The PDK used here is IHP SG13G2 with a modified .lib file: the timing, capacitance and power values were changed, while the .lef, .gds and wire RC files are unchanged. All results below are for the modified .lib, and differ from what the original PDK gives.

==> src/rtl/ca_run_ctrl.sv <==
// rtl/ca_run_ctrl.sv - run sequencer for a 1D cellular-automaton array
//
// Latches a run configuration on start, loads the seed into the external
// array, then alternates EMIT (stream one generation) and STEP (advance the
// array by one generation) until the last generation has been accepted.
// Whenever the array is not being loaded or stepped it is frozen by feeding
// its own output back through the set_state path.
//
// Optional build macro: CA_RUN_FIXPOINT_EN
//   When defined, the run also ends early once a generation equals the one
//   before it (the automaton has reached a fixed point).
//
// Ports:
//   clk, rst          clock and synchronous active-high reset
//   start             run request, sampled only while idle
//   rule_in, seed, gens, wrap, left_fix, right_fix
//                     run configuration, latched on an accepted start
//   busy, done        run in progress / one-cycle end-of-run pulse
//   ca_rule, ca_left, ca_right, ca_state, ca_set_state
//                     control of the external CA array
//   ca_out            current array state
//   gen_data, gen_index, gen_last, gen_valid, gen_ready
//                     generation stream (valid/ready handshake)
module ca_run_ctrl #(
    parameter int WIDTH = 32,
    parameter int GEN_W = 16
) (
    input  logic             clk,
    input  logic             rst,
    input  logic             start,
    input  logic [7:0]       rule_in,
    input  logic [WIDTH-1:0] seed,
    input  logic [GEN_W-1:0] gens,
    input  logic             wrap,
    input  logic             left_fix,
    input  logic             right_fix,
    output logic             busy,
    output logic             done,
    output logic [7:0]       ca_rule,
    output logic             ca_left,
    output logic             ca_right,
    output logic [WIDTH-1:0] ca_state,
    output logic             ca_set_state,
    input  logic [WIDTH-1:0] ca_out,
    output logic [WIDTH-1:0] gen_data,
    output logic [GEN_W-1:0] gen_index,
    output logic             gen_last,
    output logic             gen_valid,
    input  logic             gen_ready
);

    typedef enum logic [2:0] {
        S_IDLE,
        S_LOAD,
        S_EMIT,
        S_STEP,
        S_DONE
    } state_t;

    state_t state, state_nx;

    logic [7:0]       rule_q;
    logic [WIDTH-1:0] seed_q;
    logic [GEN_W-1:0] gens_q;
    logic             wrap_q;
    logic             left_fix_q;
    logic             right_fix_q;
    logic [GEN_W-1:0] cnt;
    logic             last_cond;

`ifdef CA_RUN_FIXPOINT_EN
    // Array state captured just before each step; compared against the
    // freshly stepped state to detect a fixed point.
    logic [WIDTH-1:0] prev_q;
    logic             fix_hit;

    assign fix_hit = (cnt != '0) && (ca_out == prev_q);
`endif

    // Compare happens on the current cnt before STEP increments it, so the
    // all-ones gens value terminates without the counter ever wrapping.
`ifdef CA_RUN_FIXPOINT_EN
    assign last_cond = (cnt == gens_q) || fix_hit;
`else
    assign last_cond = (cnt == gens_q);
`endif

    always_ff @(posedge clk) begin
        if (rst) begin
            state       <= S_IDLE;
            rule_q      <= '0;
            seed_q      <= '0;
            gens_q      <= '0;
            wrap_q      <= 1'b0;
            left_fix_q  <= 1'b0;
            right_fix_q <= 1'b0;
            cnt         <= '0;
`ifdef CA_RUN_FIXPOINT_EN
            prev_q      <= '0;
`endif
        end else begin
            state <= state_nx;
            case (state)
                S_IDLE: begin
                    if (start) begin
                        rule_q      <= rule_in;
                        seed_q      <= seed;
                        gens_q      <= gens;
                        wrap_q      <= wrap;
                        left_fix_q  <= left_fix;
                        right_fix_q <= right_fix;
                    end
                end
                S_LOAD: cnt <= '0;
                S_STEP: begin
                    cnt <= cnt + 1'b1;
`ifdef CA_RUN_FIXPOINT_EN
                    prev_q <= ca_out;
`endif
                end
                default: ;
            endcase
        end
    end

    always_comb begin
        state_nx     = state;
        busy         = 1'b1;
        done         = 1'b0;
        ca_set_state = 1'b1;
        ca_state     = ca_out;
        gen_valid    = 1'b0;
        gen_last     = 1'b0;
        gen_index    = '0;

        case (state)
            S_IDLE: begin
                busy = 1'b0;
                if (start) state_nx = S_LOAD;
            end
            S_LOAD: begin
                ca_state = seed_q;
                state_nx = S_EMIT;
            end
            S_EMIT: begin
                gen_valid = 1'b1;
                gen_index = cnt;
                gen_last  = last_cond;
                if (gen_ready) state_nx = last_cond ? S_DONE : S_STEP;
            end
            S_STEP: begin
                ca_set_state = 1'b0;
                state_nx     = S_EMIT;
            end
            S_DONE: begin
                done     = 1'b1;
                state_nx = S_IDLE;
            end
            default: state_nx = S_IDLE;
        endcase
    end

    assign ca_rule  = rule_q;
    assign ca_left  = wrap_q ? ca_out[WIDTH-1] : left_fix_q;
    assign ca_right = wrap_q ? ca_out[0]       : right_fix_q;
    assign gen_data = ca_out;

endmodule

==> config.mk <==
export PLATFORM = ihp-sg13g2
export DESIGN_NAME = ca_run_ctrl
export DESIGN_NICKNAME = d
export VERILOG_FILES = /design/src/rtl/ca_run_ctrl.sv
export SDC_FILE = /design/constraint.sdc
export NUM_CORES = 1
export LEC_CHECK = 0
export BUFFER_PORTS_ARGS = -buffer_cell sg13g2_buf_4
export CAP_MARGIN = 20
export CORE_ASPECT_RATIO = 0.5
export CORE_MARGIN = 17
export CORE_UTILIZATION = 35
export DETAILED_ROUTE_END_ITERATION = 6
export GPL_ROUTABILITY_DRIVEN = 0
export LIB_FILES = /design/modified/sg13g2_stdcell_typ_1p20V_25C.lib
export PLACE_DENSITY_LB_ADDON = 0.25
export RECOVER_POWER = 100
export SYNTH_ARGS = -nofsm -noshare
export SYNTH_HDL_FRONTEND = slang
export SYNTH_SLANG_ARGS = --single-unit
==> constraint.sdc <==
create_clock -name clk -period 2.3 [get_ports clk]
set_input_delay 0.23 -clock clk [delete_from_list [all_inputs] [get_ports clk]]
set_output_delay 0.23 -clock clk [all_outputs]
set_load 0.005 [all_outputs]
==> ihp-sg13g2_excerpts/config.mk <==
# Some lines of ihp-sg13g2/config.mk
# A value set with ?= is a default, which the design's own settings replace.
export DONT_USE_CELLS += \
sg13g2_lgcp_1 \
sg13g2_sighold \
sg13g2_slgcp_1 \
sg13g2_dfrbp_2
export IO_PLACER_V ?= Metal2
export IO_PLACER_H ?= Metal3
export CORE_MARGIN ?= 17.5
export PLACE_DENSITY ?= 0.65
export MIN_ROUTING_LAYER    ?= Metal2
export MAX_ROUTING_LAYER    ?= Metal5
==> ihp-sg13g2_excerpts/tech.lef <==
# Some lines of ihp-sg13g2/lef/sg13g2_tech.lef
LAYER Metal1
  TYPE ROUTING ;
  DIRECTION HORIZONTAL ;
  PITCH 0.42 ;
  WIDTH 0.16 ;
END Metal1
LAYER Metal2
  TYPE ROUTING ;
  DIRECTION VERTICAL ;
  PITCH 0.48 ;
  WIDTH 0.20 ;
END Metal2
LAYER Metal3
  TYPE ROUTING ;
  DIRECTION HORIZONTAL ;
  PITCH 0.42 ;
  WIDTH 0.20 ;
END Metal3
LAYER Metal4
  TYPE ROUTING ;
  DIRECTION VERTICAL ;
  PITCH 0.48 ;
  WIDTH 0.20 ;
END Metal4
LAYER Metal5
  TYPE ROUTING ;
  DIRECTION HORIZONTAL ;
  PITCH 0.42 ;
  WIDTH 0.20 ;
END Metal5
# Some lines of ihp-sg13g2/lef/sg13g2_stdcell.lef
SITE CoreSite
  CLASS CORE ;
  SIZE 0.48 BY 3.78 ;
END CoreSite
==> ihp-sg13g2_excerpts/setRC.tcl <==
# Some lines of ihp-sg13g2/setRC.tcl
# Resistance in kohm and capacitance in pF, per um of wire. Final timing uses extracted values instead.
set_layer_rc -layer Metal2 -resistance 2.53519E-03 -capacitance 1.69121E-04
set_layer_rc -layer Metal3 -resistance 1.54329E-03 -capacitance 1.82832E-04
set_layer_rc -layer Metal4 -resistance 6.31424E-04 -capacitance 1.66454E-04
set_layer_rc -layer Metal5 -resistance 6.84051E-04 -capacitance 8.57431E-05
set_wire_rc -signal -resistance 2.07259E-03 -capacitance 1.73072E-04
set_wire_rc -clock -resistance 2.48603E-03 -capacitance 1.44812E-04
==> ihp-sg13g2_excerpts/modified/cells.lib <==
/* modified .lib: these are not the original PDK's values */
/* Excerpt of the modified library that the flow read. It holds, for a selection of cell families,
   the type with the most instances after synthesis of the first run. It also covers part of the
   worst setup path after layout of the first run. Delay tables are given for some arcs of that
   path, cut to the rows and columns near its slews and loads. Of an arc's conditions, only those
   that set its delay on the path are kept. Further tables are examples, with their first few index
   points only. Everything else is left out. */
/* /design/modified/sg13g2_stdcell_typ_1p20V_25C.lib (modified) */
library (sg13g2_stdcell_typ_1p20V_25C) {
  delay_model : table_lookup;
  capacitive_load_unit (1,pf);
  leakage_power_unit : "1pW";
  time_unit : "1ns";
  voltage_unit : "1V";
  input_threshold_pct_fall : 50;
  input_threshold_pct_rise : 50;
  nom_voltage : 1.2;
  output_threshold_pct_fall : 50;
  output_threshold_pct_rise : 50;
  slew_lower_threshold_pct_fall : 20;
  slew_lower_threshold_pct_rise : 20;
  slew_upper_threshold_pct_fall : 80;
  slew_upper_threshold_pct_rise : 80;
  power_lut_template (POWER_7x7ds1) {
    variable_1 : input_transition_time;
    variable_2 : total_output_net_capacitance;
  }
  lu_table_template (TIMING_DELAY_7x7ds1) {
    variable_1 : input_net_transition;
    variable_2 : total_output_net_capacitance;
  }
  power_lut_template (passive_POWER_7x1ds1) {
    variable_1 : input_transition_time;
  }
  cell (sg13g2_a21oi_1) {
    area : 9.072;
    cell_leakage_power : 107.608;
    pin (Y) {
      direction : "output";
      function : "!((A1*A2)+B1)";
      timing () {
        related_pin : "A1";
        timing_sense : negative_unate;
        timing_type : combinational;
        cell_rise (TIMING_DELAY_7x7ds1) {
          index_1 ("0.0186, 0.0966");
          index_2 ("0.001, 0.0234, 0.039");
          values ( \
            "0.032368, 0.123305, 0.185428", \
            "0.050127, 0.145702, 0.208117" \
          );
        }
      }
    }
    pin (A1) {
      direction : "input";
      capacitance : 0.00289336;
      rise_capacitance : 0.00286648;
      fall_capacitance : 0.00292024;
    }
    pin (A2) {
      direction : "input";
      capacitance : 0.00292751;
      rise_capacitance : 0.00297199;
      fall_capacitance : 0.00288303;
    }
    pin (B1) {
      direction : "input";
      capacitance : 0.00276316;
      rise_capacitance : 0.00283085;
      fall_capacitance : 0.00269548;
    }
  }
  cell (sg13g2_and2_1) {
    area : 9.072;
    cell_leakage_power : 74.3094;
    pin (X) {
      direction : "output";
      function : "(A*B)";
      timing () {
        related_pin : "A";
        timing_sense : positive_unate;
        timing_type : combinational;
        cell_rise (TIMING_DELAY_7x7ds1) {
          index_1 ("0.0186, 0.0966");
          index_2 ("0.001, 0.0234, 0.039");
          values ( \
            "0.053701, 0.109416, 0.144816", \
            "0.0797746, 0.136278, 0.171616" \
          );
        }
      }
    }
    pin (A) {
      direction : "input";
      capacitance : 0.00239001;
      rise_capacitance : 0.00239171;
      fall_capacitance : 0.0023883;
    }
    pin (B) {
      direction : "input";
      capacitance : 0.00238395;
      rise_capacitance : 0.00243413;
      fall_capacitance : 0.00233378;
    }
  }
  cell (sg13g2_buf_1) {
    area : 7.2576;
    cell_leakage_power : 81.6346;
    pin (X) {
      direction : "output";
      function : "A";
      timing () {
        related_pin : "A";
        timing_sense : positive_unate;
        timing_type : combinational;
        cell_rise (TIMING_DELAY_7x7ds1) {
          index_1 ("0.3294, 0.6408");
          index_2 ("0.039, 0.0648, 0.108");
          values ( \
            "0.216644, 0.279661, 0.38529", \
            "0.257063, 0.320001, 0.425236" \
          );
        }
      }
    }
    pin (A) {
      direction : "input";
      capacitance : 0.00224076;
      rise_capacitance : 0.0022698;
      fall_capacitance : 0.00221171;
    }
  }
  cell (sg13g2_dfrbpq_1) {
    area : 48.9888;
    cell_leakage_power : 377.782;
    pin (Q) {
      direction : "output";
      function : "IQ";
      timing () {
        related_pin : "CLK";
        timing_sense : non_unate;
        timing_type : rising_edge;
        cell_rise (TIMING_DELAY_7x7ds1) {
          index_1 ("0.0186, 0.0966, 0.174");
          index_2 ("0.001, 0.0234, 0.039");
          values ( \
            "0.175069, 0.248143, 0.296657", \
            "0.217149, 0.290866, 0.33951", \
            "0.245898, 0.31948, 0.368112" \
          );
        }
      }
    }
    pin (CLK) {
      direction : "input";
      capacitance : 0.00268659;
      rise_capacitance : 0.00288027;
      fall_capacitance : 0.00246063;
      internal_power () {
        rise_power (passive_POWER_7x1ds1) {
          index_1 ("0.0186, 0.0966");
          values ( \
            "0.00740136, 0.00714254" \
          );
        }
      }
    }
    pin (D) {
      direction : "input";
      capacitance : 0.00137703;
      rise_capacitance : 0.00136724;
      fall_capacitance : 0.00138683;
    }
    pin (RESET_B) {
      direction : "input";
      capacitance : 0.00493406;
      rise_capacitance : 0.00494369;
      fall_capacitance : 0.00492603;
    }
    ff (IQ,IQN) {
      clear : "RESET_B'";
      clocked_on : "CLK";
      next_state : "D";
    }
  }
  cell (sg13g2_inv_1) {
    area : 5.4432;
    cell_leakage_power : 31.5016;
    pin (Y) {
      direction : "output";
      function : "!(A)";
      timing () {
        related_pin : "A";
        timing_sense : negative_unate;
        timing_type : combinational;
        cell_rise (TIMING_DELAY_7x7ds1) {
          index_1 ("0.0186, 0.0966");
          index_2 ("0.001, 0.0234, 0.039");
          values ( \
            "0.0166574, 0.0687665, 0.103791", \
            "0.0322651, 0.103177, 0.139597" \
          );
        }
      }
    }
    pin (A) {
      direction : "input";
      capacitance : 0.00301082;
      rise_capacitance : 0.00306516;
      fall_capacitance : 0.0029565;
    }
  }
  cell (sg13g2_mux2_1) {
    area : 18.144;
    cell_leakage_power : 219.242;
    pin (X) {
      direction : "output";
      function : "(!S*A0)+(S*A1)";
      timing () {
        related_pin : "S";
        timing_sense : negative_unate;
        timing_type : combinational;
        when : "(A0 * !A1)";
        cell_fall (TIMING_DELAY_7x7ds1) {
          index_1 ("0.174, 0.3294, 0.6408");
          index_2 ("0.001, 0.0234, 0.039");
          values ( \
            "0.224189, 0.300617, 0.342839", \
            "0.259587, 0.336125, 0.378231", \
            "0.311364, 0.38793, 0.430145" \
          );
        }
      }
      internal_power () {
        related_pin : "S";
        rise_power (POWER_7x7ds1) {
          index_1 ("0.0186, 0.0966, 0.174");
          index_2 ("0.001, 0.0234, 0.039");
          values ( \
            "0.00471992, 0.00491783, 0.00493213", \
            "0.00467242, 0.0048603, 0.00489067", \
            "0.0046562, 0.00480726, 0.00483929" \
          );
        }
      }
    }
    pin (A0) {
      direction : "input";
      capacitance : 0.00311422;
      rise_capacitance : 0.00316177;
      fall_capacitance : 0.00306665;
    }
    pin (A1) {
      direction : "input";
      capacitance : 0.00323076;
      rise_capacitance : 0.00327813;
      fall_capacitance : 0.0031834;
    }
    pin (S) {
      direction : "input";
      capacitance : 0.00565635;
      rise_capacitance : 0.00570818;
      fall_capacitance : 0.00560451;
    }
  }
  cell (sg13g2_nand2_1) {
    area : 7.2576;
    cell_leakage_power : 45.4975;
    pin (Y) {
      direction : "output";
      function : "!(A*B)";
      internal_power () {
        related_pin : "B";
        rise_power (POWER_7x7ds1) {
          index_1 ("0.0186, 0.0966, 0.174");
          index_2 ("0.001, 0.0234, 0.039");
          values ( \
            "0.00168797, 0.00181564, 0.00179428", \
            "0.00155596, 0.00169785, 0.00170234", \
            "0.00165664, 0.00164448, 0.00167659" \
          );
        }
      }
    }
    pin (A) {
      direction : "input";
      capacitance : 0.00213559;
      rise_capacitance : 0.00216645;
      fall_capacitance : 0.00210472;
    }
    pin (B) {
      direction : "input";
      capacitance : 0.00220381;
      rise_capacitance : 0.00229106;
      fall_capacitance : 0.00211655;
    }
  }
  cell (sg13g2_nand2b_1) {
    area : 9.072;
    pin (Y) {
      direction : "output";
      function : "!(!A_N*B)";
      timing () {
        related_pin : "B";
        timing_sense : negative_unate;
        timing_type : combinational;
        cell_fall (TIMING_DELAY_7x7ds1) {
          index_1 ("0.0966, 0.174");
          index_2 ("0.0234, 0.039");
          values ( \
            "0.14949, 0.207234", \
            "0.17696, 0.237581" \
          );
        }
      }
    }
    pin (A_N) {
      direction : "input";
      capacitance : 0.00165921;
      rise_capacitance : 0.00168135;
      fall_capacitance : 0.00163707;
    }
    pin (B) {
      direction : "input";
      capacitance : 0.00223877;
      rise_capacitance : 0.00232635;
      fall_capacitance : 0.00215121;
    }
  }
  cell (sg13g2_nor2_1) {
    area : 7.2576;
    pin (Y) {
      direction : "output";
      function : "!(A+B)";
      timing () {
        related_pin : "B";
        timing_sense : negative_unate;
        timing_type : combinational;
        cell_rise (TIMING_DELAY_7x7ds1) {
          index_1 ("0.0186, 0.0966, 0.174");
          index_2 ("0.039, 0.0648");
          values ( \
            "0.193483, 0.304637", \
            "0.220036, 0.331618", \
            "0.245947, 0.357476" \
          );
        }
      }
    }
    pin (A) {
      direction : "input";
      capacitance : 0.00322312;
      rise_capacitance : 0.00319291;
      fall_capacitance : 0.00325333;
    }
    pin (B) {
      direction : "input";
      capacitance : 0.0030942;
      rise_capacitance : 0.00317234;
      fall_capacitance : 0.00301606;
    }
  }
  cell (sg13g2_nor3_1) {
    area : 9.072;
    cell_leakage_power : 60.8538;
    pin (Y) {
      direction : "output";
      function : "!(A+B+C)";
    }
    pin (A) {
      direction : "input";
      capacitance : 0.00319164;
      rise_capacitance : 0.00314834;
      fall_capacitance : 0.00323493;
    }
    pin (B) {
      direction : "input";
      capacitance : 0.0032036;
      rise_capacitance : 0.00319341;
      fall_capacitance : 0.00321379;
    }
    pin (C) {
      direction : "input";
      capacitance : 0.00307269;
      rise_capacitance : 0.00315475;
      fall_capacitance : 0.00299062;
    }
  }
  cell (sg13g2_o21ai_1) {
    area : 9.072;
    cell_leakage_power : 87.3816;
    pin (Y) {
      direction : "output";
      function : "!((A1+A2)*B1)";
      timing () {
        related_pin : "A1";
        timing_sense : negative_unate;
        timing_type : combinational;
        cell_rise (TIMING_DELAY_7x7ds1) {
          index_1 ("0.0186, 0.0966");
          index_2 ("0.001, 0.0234");
          values ( \
            "0.0715204, 0.239281", \
            "0.102023, 0.273954" \
          );
        }
      }
    }
    pin (A1) {
      direction : "input";
      capacitance : 0.00310183;
      rise_capacitance : 0.00318705;
      fall_capacitance : 0.00301661;
    }
    pin (A2) {
      direction : "input";
      capacitance : 0.00307335;
      rise_capacitance : 0.00324534;
      fall_capacitance : 0.00290137;
    }
    pin (B1) {
      direction : "input";
      capacitance : 0.00295286;
      rise_capacitance : 0.00303565;
      fall_capacitance : 0.00287007;
    }
  }
  cell (sg13g2_or4_1) {
    area : 14.5152;
    cell_leakage_power : 86.8763;
    pin (X) {
      direction : "output";
      function : "(A+B+C+D)";
      timing () {
        related_pin : "A";
        timing_sense : positive_unate;
        timing_type : combinational;
        cell_rise (TIMING_DELAY_7x7ds1) {
          index_1 ("0.0186, 0.0966");
          index_2 ("0.001, 0.0234");
          values ( \
            "0.077007, 0.156398", \
            "0.126118, 0.205335" \
          );
        }
      }
    }
    pin (A) {
      direction : "input";
      capacitance : 0.00284664;
      rise_capacitance : 0.00286112;
      fall_capacitance : 0.00283215;
    }
    pin (B) {
      direction : "input";
      capacitance : 0.00274687;
      rise_capacitance : 0.00278548;
      fall_capacitance : 0.00270827;
    }
    pin (C) {
      direction : "input";
      capacitance : 0.00271083;
      rise_capacitance : 0.00276691;
      fall_capacitance : 0.00265476;
    }
    pin (D) {
      direction : "input";
      capacitance : 0.00262052;
      rise_capacitance : 0.00273523;
      fall_capacitance : 0.00250581;
    }
  }
  cell (sg13g2_tiehi) {
    area : 7.2576;
    cell_leakage_power : 48.1949;
    pin (L_HI) {
      direction : "output";
      function : "1";
    }
  }
  cell (sg13g2_xnor2_1) {
    area : 14.5152;
    cell_leakage_power : 148.023;
    pin (Y) {
      direction : "output";
      function : "!(A^B)";
      timing () {
        related_pin : "A";
        timing_sense : non_unate;
        timing_type : combinational;
        cell_rise (TIMING_DELAY_7x7ds1) {
          index_1 ("0.0186, 0.0966, 0.174");
          index_2 ("0.001, 0.0234, 0.039");
          values ( \
            "0.0369893, 0.126762, 0.187916", \
            "0.0557177, 0.148636, 0.210038", \
            "0.0673521, 0.16753, 0.229461" \
          );
        }
      }
    }
    pin (A) {
      direction : "input";
      capacitance : 0.00489096;
      rise_capacitance : 0.00491983;
      fall_capacitance : 0.00486208;
    }
    pin (B) {
      direction : "input";
      capacitance : 0.00442683;
      rise_capacitance : 0.00444536;
      fall_capacitance : 0.0044083;
    }
  }
}
# results with the modified .lib
The excerpt's cells in the synthesized netlist of the first run
Cells by type: nand2_1 (count 146, total area 1059.6 um^2); dfrbpq_1 (count 78, total area 3821.1 um^2); a21oi_1 (count 74, total area 671.3 um^2); mux2_1 (count 43, total area 780.2 um^2); buf_1 (count 41, total area 297.6 um^2); and2_1 (count 17, total area 154.2 um^2); xnor2_1 (count 16, total area 232.2 um^2); nor3_1 (count 9, total area 81.6 um^2); nor2_1 (count 9, total area 65.3 um^2); inv_1 (count 9, total area 49.0 um^2); o21ai_1 (count 7, total area 63.5 um^2); nand2b_1 (count 3, total area 27.2 um^2); or4_1 (count 1, total area 14.5 um^2); tiehi (count 1, total area 7.3 um^2); other types (17) (count 79, total area 1159.4 um^2); total (count 533, total area 8484.1 um^2).

Worst setup path after layout of the first run, arc by arc
With extracted wires. A load is pins plus wire; the timer also models wire resistance, so a delay can differ from the table's value at that load.

Kind: register to output. Launch clock arrival: 0.2473 ns.

Arc by arc: dfrbpq_1 (pins CLK to Q, transitions rise to rise, input wire delay 0.0000 ns, slew at the input 0.0238 ns, fanout 6, output load 0.0227 pF, arc delay 0.2485 ns, arrival at the output 0.4958 ns); nand2b_1 (pins B to Y, transitions rise to fall, input wire delay 0.0000 ns, slew at the input 0.1105 ns, fanout 7, output load 0.0247 pF, arc delay 0.1592 ns, arrival at the output 0.6550 ns); nor2_1 (pins B to Y, transitions fall to rise, input wire delay 0.0001 ns, slew at the input 0.1374 ns, fanout 8, output load 0.0560 pF, arc delay 0.3052 ns, arrival at the output 0.9603 ns); buf_1 (pins A to X, transitions rise to rise, input wire delay 0.0019 ns, slew at the input 0.3510 ns, fanout 8, output load 0.0555 pF, arc delay 0.2593 ns, arrival at the output 1.2215 ns); mux2_1 (pins S to X, transitions rise to fall, input wire delay 0.0008 ns, slew at the input 0.2034 ns, fanout 1, output load 0.0035 pF, arc delay 0.2396 ns, arrival at the output 1.4618 ns); dlygate4sd2_1 (pins A to X, transitions fall to fall, input wire delay 0.0000 ns, slew at the input 0.0426 ns, fanout 1, output load 0.0110 pF, arc delay 0.2023 ns, arrival at the output 1.6642 ns).

Arrival time: 1.6644 ns. Data required time: 2.0700 ns. Path slack: 0.4056 ns.

# results with the modified .lib
==> flow_metrics.env, run 1 <==
export IMPL_port_buffers=189
export IMPL_ys_ff_latch=78
export IMPL_synth_cells=533
export IMPL_hold_class="primary input to flip-flop"
export IMPL_diodes=0
export IMPL_dr_first_iter_drc_count=209
export IMPL_yosys_cell_types_count=31
export IMPL_synth_area_sq_mm=0.00848
export IMPL_io_pins=190
export IMPL_seq_area_frac_synth_pct=45.0
export IMPL_clock_sinks=78
export IMPL_max_clock_freq_mhz=528
export IMPL_cpMaxStageDelayCell="nor2_1"
export IMPL_grt_pass1_vias=4237
export IMPL_cp_arrival_ps=1660
export IMPL_drc=0
export IMPL_numPlacedInstances=762
export IMPL_path_buf_inv=2
export IMPL_nets=876
export IMPL_finalNonFillerCells=781
export IMPL_setup_violations_final=0
export IMPL_grt_max_degree=17
export IMPL_cts_tree="done"
export IMPL_insertion_delay_ps=250
export IMPL_holdBufCountCts=0
export IMPL_wl_mm=20.0
export IMPL_ys_top_cells_by_area="dfrbpq_1, nand2_1, mux2_1"
export IMPL_rsz0062_at_grt="no"
export IMPL_vias=4045
export IMPL_drive_gt1_share_pct=14.6
export IMPL_viasPerCell=5.18
export IMPL_postSynthAreaPerCell_sq_um=15.9
export IMPL_path_max_fanout=8
export IMPL_ys_flop_type="dfrbpq_1"
export IMPL_netlist_top_cells_count="nand2_1, dfrbpq_1, a21oi_1"
export IMPL_violations="fanout limit"
export IMPL_vdd_drop_max_mv=7.29
export IMPL_post_cts_resized=0
export IMPL_run_status="complete, but fails checks"
export IMPL_clockRootBuffer="buf_8"
export IMPL_fin_setup_tns_ps=0
export IMPL_crit_chain="nand2b_1, nor2_1, buf_1, mux2_1, dlygate4sd2_1"
export IMPL_synth_largest_area_cell="dfrbpq_1"
export IMPL_hpwl_mm=16.6
export IMPL_start_kind="flip-flop"
export IMPL_period_share_pct=82.4
export IMPL_cp_top_family="simple AND/OR/NAND/NOR gates"
export IMPL_die_h_microns=144
export IMPL_grt_pass1_wl_mm=30.6
export IMPL_fillers=1346
export IMPL_h_tree_depth=4
export IMPL_final_max_slew_viol_count=0
export IMPL_worstMarginPinSlew_ps=351
export IMPL_maxCapViolCount=0
export IMPL_std_cell_rows=28
export IMPL_clkSlewWorstSetupHoldPaths_ps=20
export IMPL_cpPeakStageDelay_ps=310
export IMPL_firstDrtPassIters=4
export IMPL_synth_top_area_share_pct=45.0
export IMPL_end_kind="output port"
export IMPL_areaGrowthSynthToFinish_pct=39.3
export IMPL_ant_nets=0
export IMPL_yosysMostFrequentCell="nand2_1"
export IMPL_tap_cells=0
export IMPL_fin_skew_ps=4.39
export IMPL_clockBufferDepth=2
export IMPL_layout_min_cycle_time_ps=1890
export IMPL_cp_required_ps=2070
export IMPL_drv_fanout=1
export IMPL_post_cts_setup_buffer_count=0
export IMPL_grt_overflow=0
export IMPL_dieArea_sq_mm=0.0366
export IMPL_hold_viol=0
export IMPL_path_class="flip-flop to output port"
export IMPL_die_width_microns=254
export IMPL_grt_usage_pct=7.19
export IMPL_cts_buffers=17
export IMPL_powerDensity_mw_per_mm2=259
export IMPL_relSlewSlack_pct=86.0
export IMPL_p_leak_nw=639
export IMPL_ys_warn_count=1
export IMPL_start_util_pct=36.5
export IMPL_rrSetupSlack_ps=930
export IMPL_wl_per_cell_microns=25.6
export IMPL_antenna_found_initial=0
export IMPL_coreArea_sq_mm=0.0233
## layer usage
metal | wire length [microns] | share of wire, % | vias to the layer above | GRT usage, %
Metal5 | 0 | 0 | - | 0
Metal4 | 200 | 1.0 | 0 | 0
Metal2 | 12000 | 60 | 1808 | 19.4
Metal1 | - | - | 2206 | -
Metal3 | 7820 | 39 | 31 | 10.4
## layout make-up
type                       instances  area, sq um  area share (%)
clock inverter                     2         10.9          0.0921
multi-input combinational        361         3560            30.1
clock buffer                      17          749            6.34
timing repair buffer             236         3060            25.9
tie                               78          566            4.79
inverter                           9         49.0           0.415
sequential                        78         3820            32.3
## cell families (layout without fill, tap and decap cells)
family / after synthesis / after routing / synth area share, %
AOI/OAI and AO/OA: 85 / 85 / 9.28
xor gates and xnor gates: 16 / 16 / 2.74
buffers and inverters: 93 / 264 / 12.4
DFF: 78 / 78 / 45.0
muxes: 43 / 43 / 9.20
other: 1 / 78 / 0.0855
and+or+nand+nor: 217 / 217 / 21.2
## per-stage QoR
stage                     cell area, sq um  util, %  setup slack [ps]  hold slack, ps  power [mW]
after CTS                            11900     51.1               403            96.6        3.13
final                                11800     50.8               406             111        3.07
after global routing                 11800     50.8               195            91.4        3.21
after global placement               11100     47.8               711             287        1.79
after floorplan                       9040        -              1280             276        1.57
after detailed placement             11100     47.8               683             291        1.80
## path summary, 6_finish.rpt
path / start / endpoint / depth (start not counted)
max: state[0]$_SDFFE_PP0P_ / ca_state[5] / 5
min: rst / seed_q[13]$_SDFFE_PP0P_ / 2
max reg2reg: cnt[2]$_SDFFE_PP0P_ / cnt[13]$_SDFFE_PP0P_ / 5
min reg2reg: ca_rule[1]$_SDFFE_PP0P_ / ca_rule[1]$_SDFFE_PP0P_ / 2
## cell usage in the layout, fill, tap and decap left out, types with 16 or more instances in the layout
master	netlist	final
xnor2_1	16	16
nand2_1	146	146
buf_1	41	50
tiehi	1	78
buf_16	1	16
mux2_1	43	43
a21oi_1	74	75
buf_4	17	96
and2_1	17	17
dfrbpq_1	78	78
dlygate4sd2_1	0	90
## worst register-to-register path: stages, from the launching register on
cell and delay (ps):
dfrbpq_1 280, nand4_1 320, buf_1 190, nor4_1 170
mux2_1 230, a21oi_1 50
## registers in the layout, summed over array words and instances (netlist names)
name / cells
wrap_q: 1
right_fix_q: 1
gens_q: 16
seed_q: 32
cnt: 16
ca_rule: 8
left_fix_q: 1
state: 3
## report_power, final
group / switching [mW] / internal (mW) / total, mW
clock network: 0.448 / 0.861 / 1.31
registers: 0.0285 / 1.30 / 1.33
logic: 0.216 / 0.208 / 0.424
total: 0.693 / 2.37 / 3.07
Power figures use the tool's default switching activity.
==> run 2: changes to the inputs <==
- ABC_AREA: default -> 1
- clock period: 2.3 -> 1.95 ns (I/O delays scaled with it)
# results with the modified .lib
==> run 2 against run 1 <==
  * The flow still finishes with violations (fanout limit)
  * Sequential share of layout area rose by 0.92 points
  * Synthesized cell count shrank 5.6%
  * Setup slack worse by 170 ps
  * Final cell count down 2.2%
  * Die area shrank 8.0%
  * Sequential power grew 23%
  * First-iteration DRC count is 13% lower
  * Largest power group unchanged
  * Clock power up 18%
  * Critical path type unchanged
  * Combinational power grew 81%
  * Flip-flop and latch count stayed put
  * Count of clock-buffer cells in the layout unchanged
==> flow_metrics.env, run 2 <==
export IMPL_hold_viol=0
export IMPL_cts_buffers=17
export IMPL_rsz0062_at_grt="no"
export IMPL_worstHoldEndpoint="seed_q[16]$_SDFFE_PP0P_"
export IMPL_ys_ff_latch=78
export IMPL_drive_gt1_share_pct=16.2
export IMPL_ys_warn_count=1
export IMPL_yosysMostFrequentCell="nand2_1"
export IMPL_powerDensity_mw_per_mm2=344
export IMPL_cp_required_ps=1750
export IMPL_ys_top_cells_by_area="dfrbpq_1, nand2_1, a21oi_1"
export IMPL_final_common_cell="nand2_1"
export IMPL_final_cell_mix="nand2_1, buf_4, dlygate4sd2_1, dfrbpq_1, tiehi"
export IMPL_relSlewSlack_pct=88.9
export IMPL_synth_largest_area_cell="dfrbpq_1"
export IMPL_run_status="complete, but fails checks"
export IMPL_setup_violations_final=0
export IMPL_end_kind="output port"
export IMPL_grt_usage_pct=7.35
export IMPL_wl_metal3_mm=6.97
export IMPL_wl_per_cell_microns=24.4
export IMPL_post_cts_setup_buffer_count=0
export IMPL_hold_class="primary input to flip-flop"
export IMPL_path_class="flip-flop to output port"
export IMPL_reg2reg_from="cnt[0]$_SDFFE_PP0P_"
export IMPL_vdd_drop_max_mv=4.82
export IMPL_grt_overflow=0
export IMPL_drv_fanout=1
export IMPL_cp_top_family="buffers and inverters"
export IMPL_clockBufferDepth=2
export IMPL_vias=3850
export IMPL_final_max_slew_viol_count=0
export IMPL_synth_top_area_share_pct=49.9
export IMPL_die_width_microns=243
export IMPL_firstDrtPassIters=4
export IMPL_numPlacedInstances=745
export IMPL_metal2_length_mm=11.5
export IMPL_postSynthAreaPerCell_sq_um=15.2
export IMPL_min_from="rst"
export IMPL_start_kind="flip-flop"
export IMPL_worstMarginPinSlew_ps=278
export IMPL_cp_arrival_ps=1520
export IMPL_clockRootBuffer="buf_8"
export IMPL_path_buf_inv=4
export IMPL_placed_cell_area_sq_mm=0.0108
export IMPL_min_path_cells=2
export IMPL_tap_cells=0
export IMPL_fin_setup_tns_ps=0
export IMPL_largest_registers="seed_q x32, cnt x16, gens_q x16"
export IMPL_fillers=1214
export IMPL_path_max_fanout=8
export IMPL_yosys_cell_types_count=26
export IMPL_post_cts_resized=0
export IMPL_netlist_top_cells_count="nand2_1, dfrbpq_1, a21oi_1"
export IMPL_start_util_pct=35.9
export IMPL_holdBufCountCts=0
export IMPL_period_share_pct=87.8
export IMPL_fin_skew_ps=17.1
export IMPL_io_pins=190
export IMPL_grt_pass1_wl_mm=28.5
export IMPL_clock_sinks=78
export IMPL_violations="fanout limit"
export IMPL_top_layer="Metal4"
export IMPL_ant_nets=0
export IMPL_setup_slack_ps=237
export IMPL_drc=0
export IMPL_rrSetupSlack_ps=380
export IMPL_insertion_delay_ps=260
export IMPL_p_leak_nw=553
export IMPL_viasPerCell=5.04
export IMPL_areaGrowthSynthToFinish_pct=50.1
export IMPL_nets=859
export IMPL_hpwl_mm=15.4
export IMPL_dieArea_sq_mm=0.0337
export IMPL_cpPeakStageDelay_ps=260
export IMPL_max_clock_freq_mhz=584
export IMPL_seq_area_frac_synth_pct=49.9
export IMPL_largest_reg_flops=32
export IMPL_cpMaxStageDelayCell="buf_1"
export IMPL_clkSlewWorstSetupHoldPaths_ps=20
export IMPL_synth_cells=503
export IMPL_dr_first_iter_drc_count=182
export IMPL_wl_metal4_microns=207
export IMPL_die_h_microns=139
export IMPL_layout_min_cycle_time_ps=1710
export IMPL_design_area_sq_mm=0.0115
export IMPL_regToRegEndpoint="cnt[15]$_SDFFE_PP0P_"
export IMPL_port_buffers=189
export IMPL_top_register="seed_q"
export IMPL_grt_pass1_vias=4089
export IMPL_antenna_found_initial=0
export IMPL_cts_tree="done"
export IMPL_std_cell_rows=27
export IMPL_grt_max_degree=17
export IMPL_h_tree_depth=4
export IMPL_diodes=0
export IMPL_wl_mm=18.7
export IMPL_coreArea_sq_mm=0.0213
export IMPL_maxCapViolCount=0
export IMPL_r2r_cells=9
export IMPL_synth_area_sq_mm=0.00765
export IMPL_crit_chain="inv_1, nand2_1, nor2_1, buf_1, buf_2, mux2_1, buf_4"
export IMPL_pre_cts_ws_ps=575
export IMPL_finalNonFillerCells=764
export IMPL_ys_flop_type="dfrbpq_1"
==> run 2: cell count changes after synthesis, moves of 8 or more <==
cell,previous run,this run
buf_2,12,0
inv_1,9,24
buf_4,17,1
buf_8,13,1
buf_1,41,63
and2_1,17,0
nand3b_1,8,0
mux2_1,43,34
nand2_1,146,136
nor2_1,9,29
==> run 2: cell families (layout without fill, tap and decap cells) <==
logic type / count (synthesis) / in the layout / share of synthesized area (%)
AOI/OAI and AO/OA: 87 / 87 / 10.5
muxes: 34 / 34 / 8.06
and+or+nand+nor: 194 / 194 / 19.6
xor gates and xnor gates: 18 / 18 / 3.41
DFF: 78 / 78 / 49.9
buffers and inverters: 91 / 275 / 8.41
other: 1 / 78 / 0.0948
==> run 2: through the flow <==
| stage | power (mW) | util (%) | hold slack, ps |
|---|---|---|---|
| after floorplan | 2.02 | - | 279 |
| after global placement | 2.46 | 50.5 | 290 |
| after detailed placement | 2.47 | 50.5 | 292 |
| after CTS | 4.04 | 54.1 | 59.9 |
| after global routing | 4.17 | 53.9 | 46.8 |
| final | 3.95 | 53.9 | 66.1 |
==> run 2: worst max path at each step <==
stage                           from              endpoint  slack [ps]  cells after the start
2_1_floorplan    cnt[2]$_SDFFE_PP0P_  cnt[15]$_SDFFE_PP0P_         800                     10
3_3_place_gp   state[2]$_SDFFE_PP0P_          ca_state[25]         620                      7
3_5_place_dp   state[2]$_SDFFE_PP0P_          ca_state[26]         580                      7
4_1_cts        state[2]$_SDFFE_PP0P_          ca_state[19]         290                      7
5_1_grt        state[2]$_SDFFE_PP0P_          ca_state[19]         130                      7
6_report       state[2]$_SDFFE_PP0P_          ca_state[19]         240                      7
==> run 2: cell type report <==
| type | instances | area (sq um) | share of cell area, % |
|---|---|---|---|
| sequential | 78 | 3820 | 33.3 |
| clock inverter | 2 | 10.9 | 0.0948 |
| clock buffer | 17 | 749 | 6.52 |
| tie | 78 | 566 | 4.93 |
| multi-input combinational | 333 | 3160 | 27.5 |
| inverter | 26 | 149 | 1.30 |
| timing repair buffer | 230 | 3040 | 26.4 |
==> run 2: metal layers <==
layer / global-route usage (%) / vias up
Metal1: - / 2104
Metal2: 19.6 / 1709
Metal3: 10.7 / 37
Metal4: 0.0646 / 0
Metal5: 0 / -
==> run 2: where the power goes <==
group	internal [mW]	switching, mW
sequential	1.59	0.0525
combinational	0.360	0.410
clock	1.02	0.527
total	2.96	0.989
==> run 3: changes to the inputs <==
- clock period: 1.95 -> 1.6 ns (I/O delays scaled with it)
# results with the modified .lib
==> run 3 against run 2 <==
  * The flow still finishes with violations (fanout limit)
  * Register-to-register slack got worse by 230 ps
  * Die area did not move
  * Worst hold slack got worse by 18 ps
  * Clock power is 21% higher
  * Non-clock buffer count rose by 1
  * Routed wire length decreased by 0.90%
  * Total power rose by 21%
  * Sequential share of layout area down 0.10 points
  * Via count is 0.16% lower
==> flow_metrics.env, run 3 (synthesized netlist as in run 2, its figures left out) <==
export IMPL_start_kind="flip-flop"
export IMPL_period_share_pct=92.3
export IMPL_vdd_drop_max_mv=11.0
export IMPL_postLayoutCoreUtil_pct=54.1
export IMPL_tap_cells=0
export IMPL_cts_buffers=17
export IMPL_clockBufferDepth=2
export IMPL_clockRootBuffer="buf_8"
export IMPL_worstMarginPinSlew_ps=253
export IMPL_grt_overflow=0
export IMPL_powerDensity_mw_per_mm2=416
export IMPL_grt_usage_pct=7.28
export IMPL_setup_violations_final=0
export IMPL_nets=860
export IMPL_port_buffers=189
export IMPL_design_area_sq_mm=0.0115
export IMPL_cts_tree="done"
export IMPL_io_pins=190
export IMPL_h_tree_depth=4
export IMPL_holdWs_ps=48.5
export IMPL_vias=3844
export IMPL_areaGrowthSynthToFinish_pct=50.5
export IMPL_cp_required_ps=1440
export IMPL_largest_registers="seed_q x32, cnt x16, gens_q x16"
export IMPL_placed_cell_area_sq_mm=0.0108
export IMPL_reg2reg_from="cnt[0]$_SDFFE_PP0P_"
export IMPL_hpwl_mm=15.6
export IMPL_dr_first_iter_drc_count=178
export IMPL_violations="fanout limit"
export IMPL_min_from="rst"
export IMPL_largest_reg_flops=32
export IMPL_drive_gt1_share_pct=17.3
export IMPL_top_register="seed_q"
export IMPL_drc=0
export IMPL_antenna_found_initial=0
export IMPL_hold_class="primary input to flip-flop"
export IMPL_layout_min_cycle_time_ps=1480
export IMPL_wl_per_cell_microns=24.2
export IMPL_coreArea_sq_mm=0.0213
export IMPL_drv_fanout=1
export IMPL_holdBufCountCts=0
export IMPL_final_cell_mix="nand2_1, buf_4, dfrbpq_1, tiehi, a21oi_1"
export IMPL_grt_max_degree=17
export IMPL_finalNonFillerCells=765
export IMPL_die_h_microns=139
export IMPL_grt_pass1_wl_mm=28.6
export IMPL_viasPerCell=5.02
export IMPL_final_max_slew_viol_count=0
export IMPL_die_width_microns=243
export IMPL_std_cell_rows=27
export IMPL_relSlewSlack_pct=89.9
export IMPL_wl_mm=18.5
export IMPL_run_status="complete, but fails checks"
export IMPL_insertion_delay_ps=250
export IMPL_setup_slack_ps=123
export IMPL_start_util_pct=35.9
export IMPL_rsz0062_at_grt="no"
export IMPL_final_common_cell="nand2_1"
export IMPL_clkSlewWorstSetupHoldPaths_ps=20
export IMPL_grt_pass1_vias=4069
export IMPL_dieArea_sq_mm=0.0337
export IMPL_ant_nets=0
export IMPL_numPlacedInstances=746
export IMPL_fin_setup_tns_ps=0
export IMPL_diodes=0
export IMPL_p_leak_nw=554
export IMPL_crit_path_start="state[2]$_SDFFE_PP0P_"
export IMPL_power_mw=4.79
export IMPL_pre_cts_ws_ps=214
export IMPL_firstDrtPassIters=4
export IMPL_hold_viol=0
export IMPL_max_clock_freq_mhz=677
export IMPL_path_max_fanout=8
export IMPL_clock_sinks=78
export IMPL_post_cts_resized=0
export IMPL_fin_skew_ps=3.77
export IMPL_post_cts_setup_buffer_count=0
export IMPL_path_class="flip-flop to output port"
export IMPL_cp_arrival_ps=1320
export IMPL_maxCapViolCount=0
export IMPL_end_kind="output port"
==> run 3: cell count changes in the layout (fill, tap and decap cells not counted) <==
cell           change
nor3_2             +3
nor3_1             -3
buf_2              +3
dlygate4sd1_1     +14
buf_1              -2
buf_4              +2
dlygate4sd2_1     -16
==> run 3: final timing paths <==
kind / to / slack (ps) / cells past startpoint
worst max-delay path: ca_state[24] / 120 / 7
worst min-delay path: seed_q[27]$_SDFFE_PP0P_ / 50 / 2
worst max register to register: cnt[15]$_SDFFE_PP0P_ / 150 / 9
worst min register to register: ca_rule[0]$_SDFFE_PP0P_ / 290 / 2
==> run 3: critical path, stage by stage (launching register included) <==
cell and delay [ps]:
dfrbpq_1 190, inv_1 40, nand2_1 80, nor2_1 80, buf_2 150, buf_2 160
mux2_1 210, dlygate4sd1_1 160
==> run 3: cell type report <==
| class | count | area, sq um |
|---|---|---|
| Clock inverter | 2 | 10.9 |
| Tie cell | 78 | 566 |
| Sequential cell | 78 | 3820 |
| Clock buffer | 17 | 749 |
| Multi-Input combinational cell | 333 | 3180 |
| Fill cell | 1194 | 9790 |
| Timing Repair Buffer | 231 | 3050 |
| Inverter | 26 | 149 |
==> run 3: where the power goes <==
group / switching (mW) / total [mW] / internal (mW)
clock: 0.626 / 1.86 / 1.24
sequential: 0.0638 / 2.00 / 1.94
combinational: 0.492 / 0.928 / 0.436
==> run 3: layer usage <==
metal	global-route usage (%)	vias to the layer above	wire length (microns)
Metal3	10.3	44	6880
Metal2	19.8	1685	11400
Metal4	0	0	241
Metal1	-	2115	-
Metal5	0	-	0
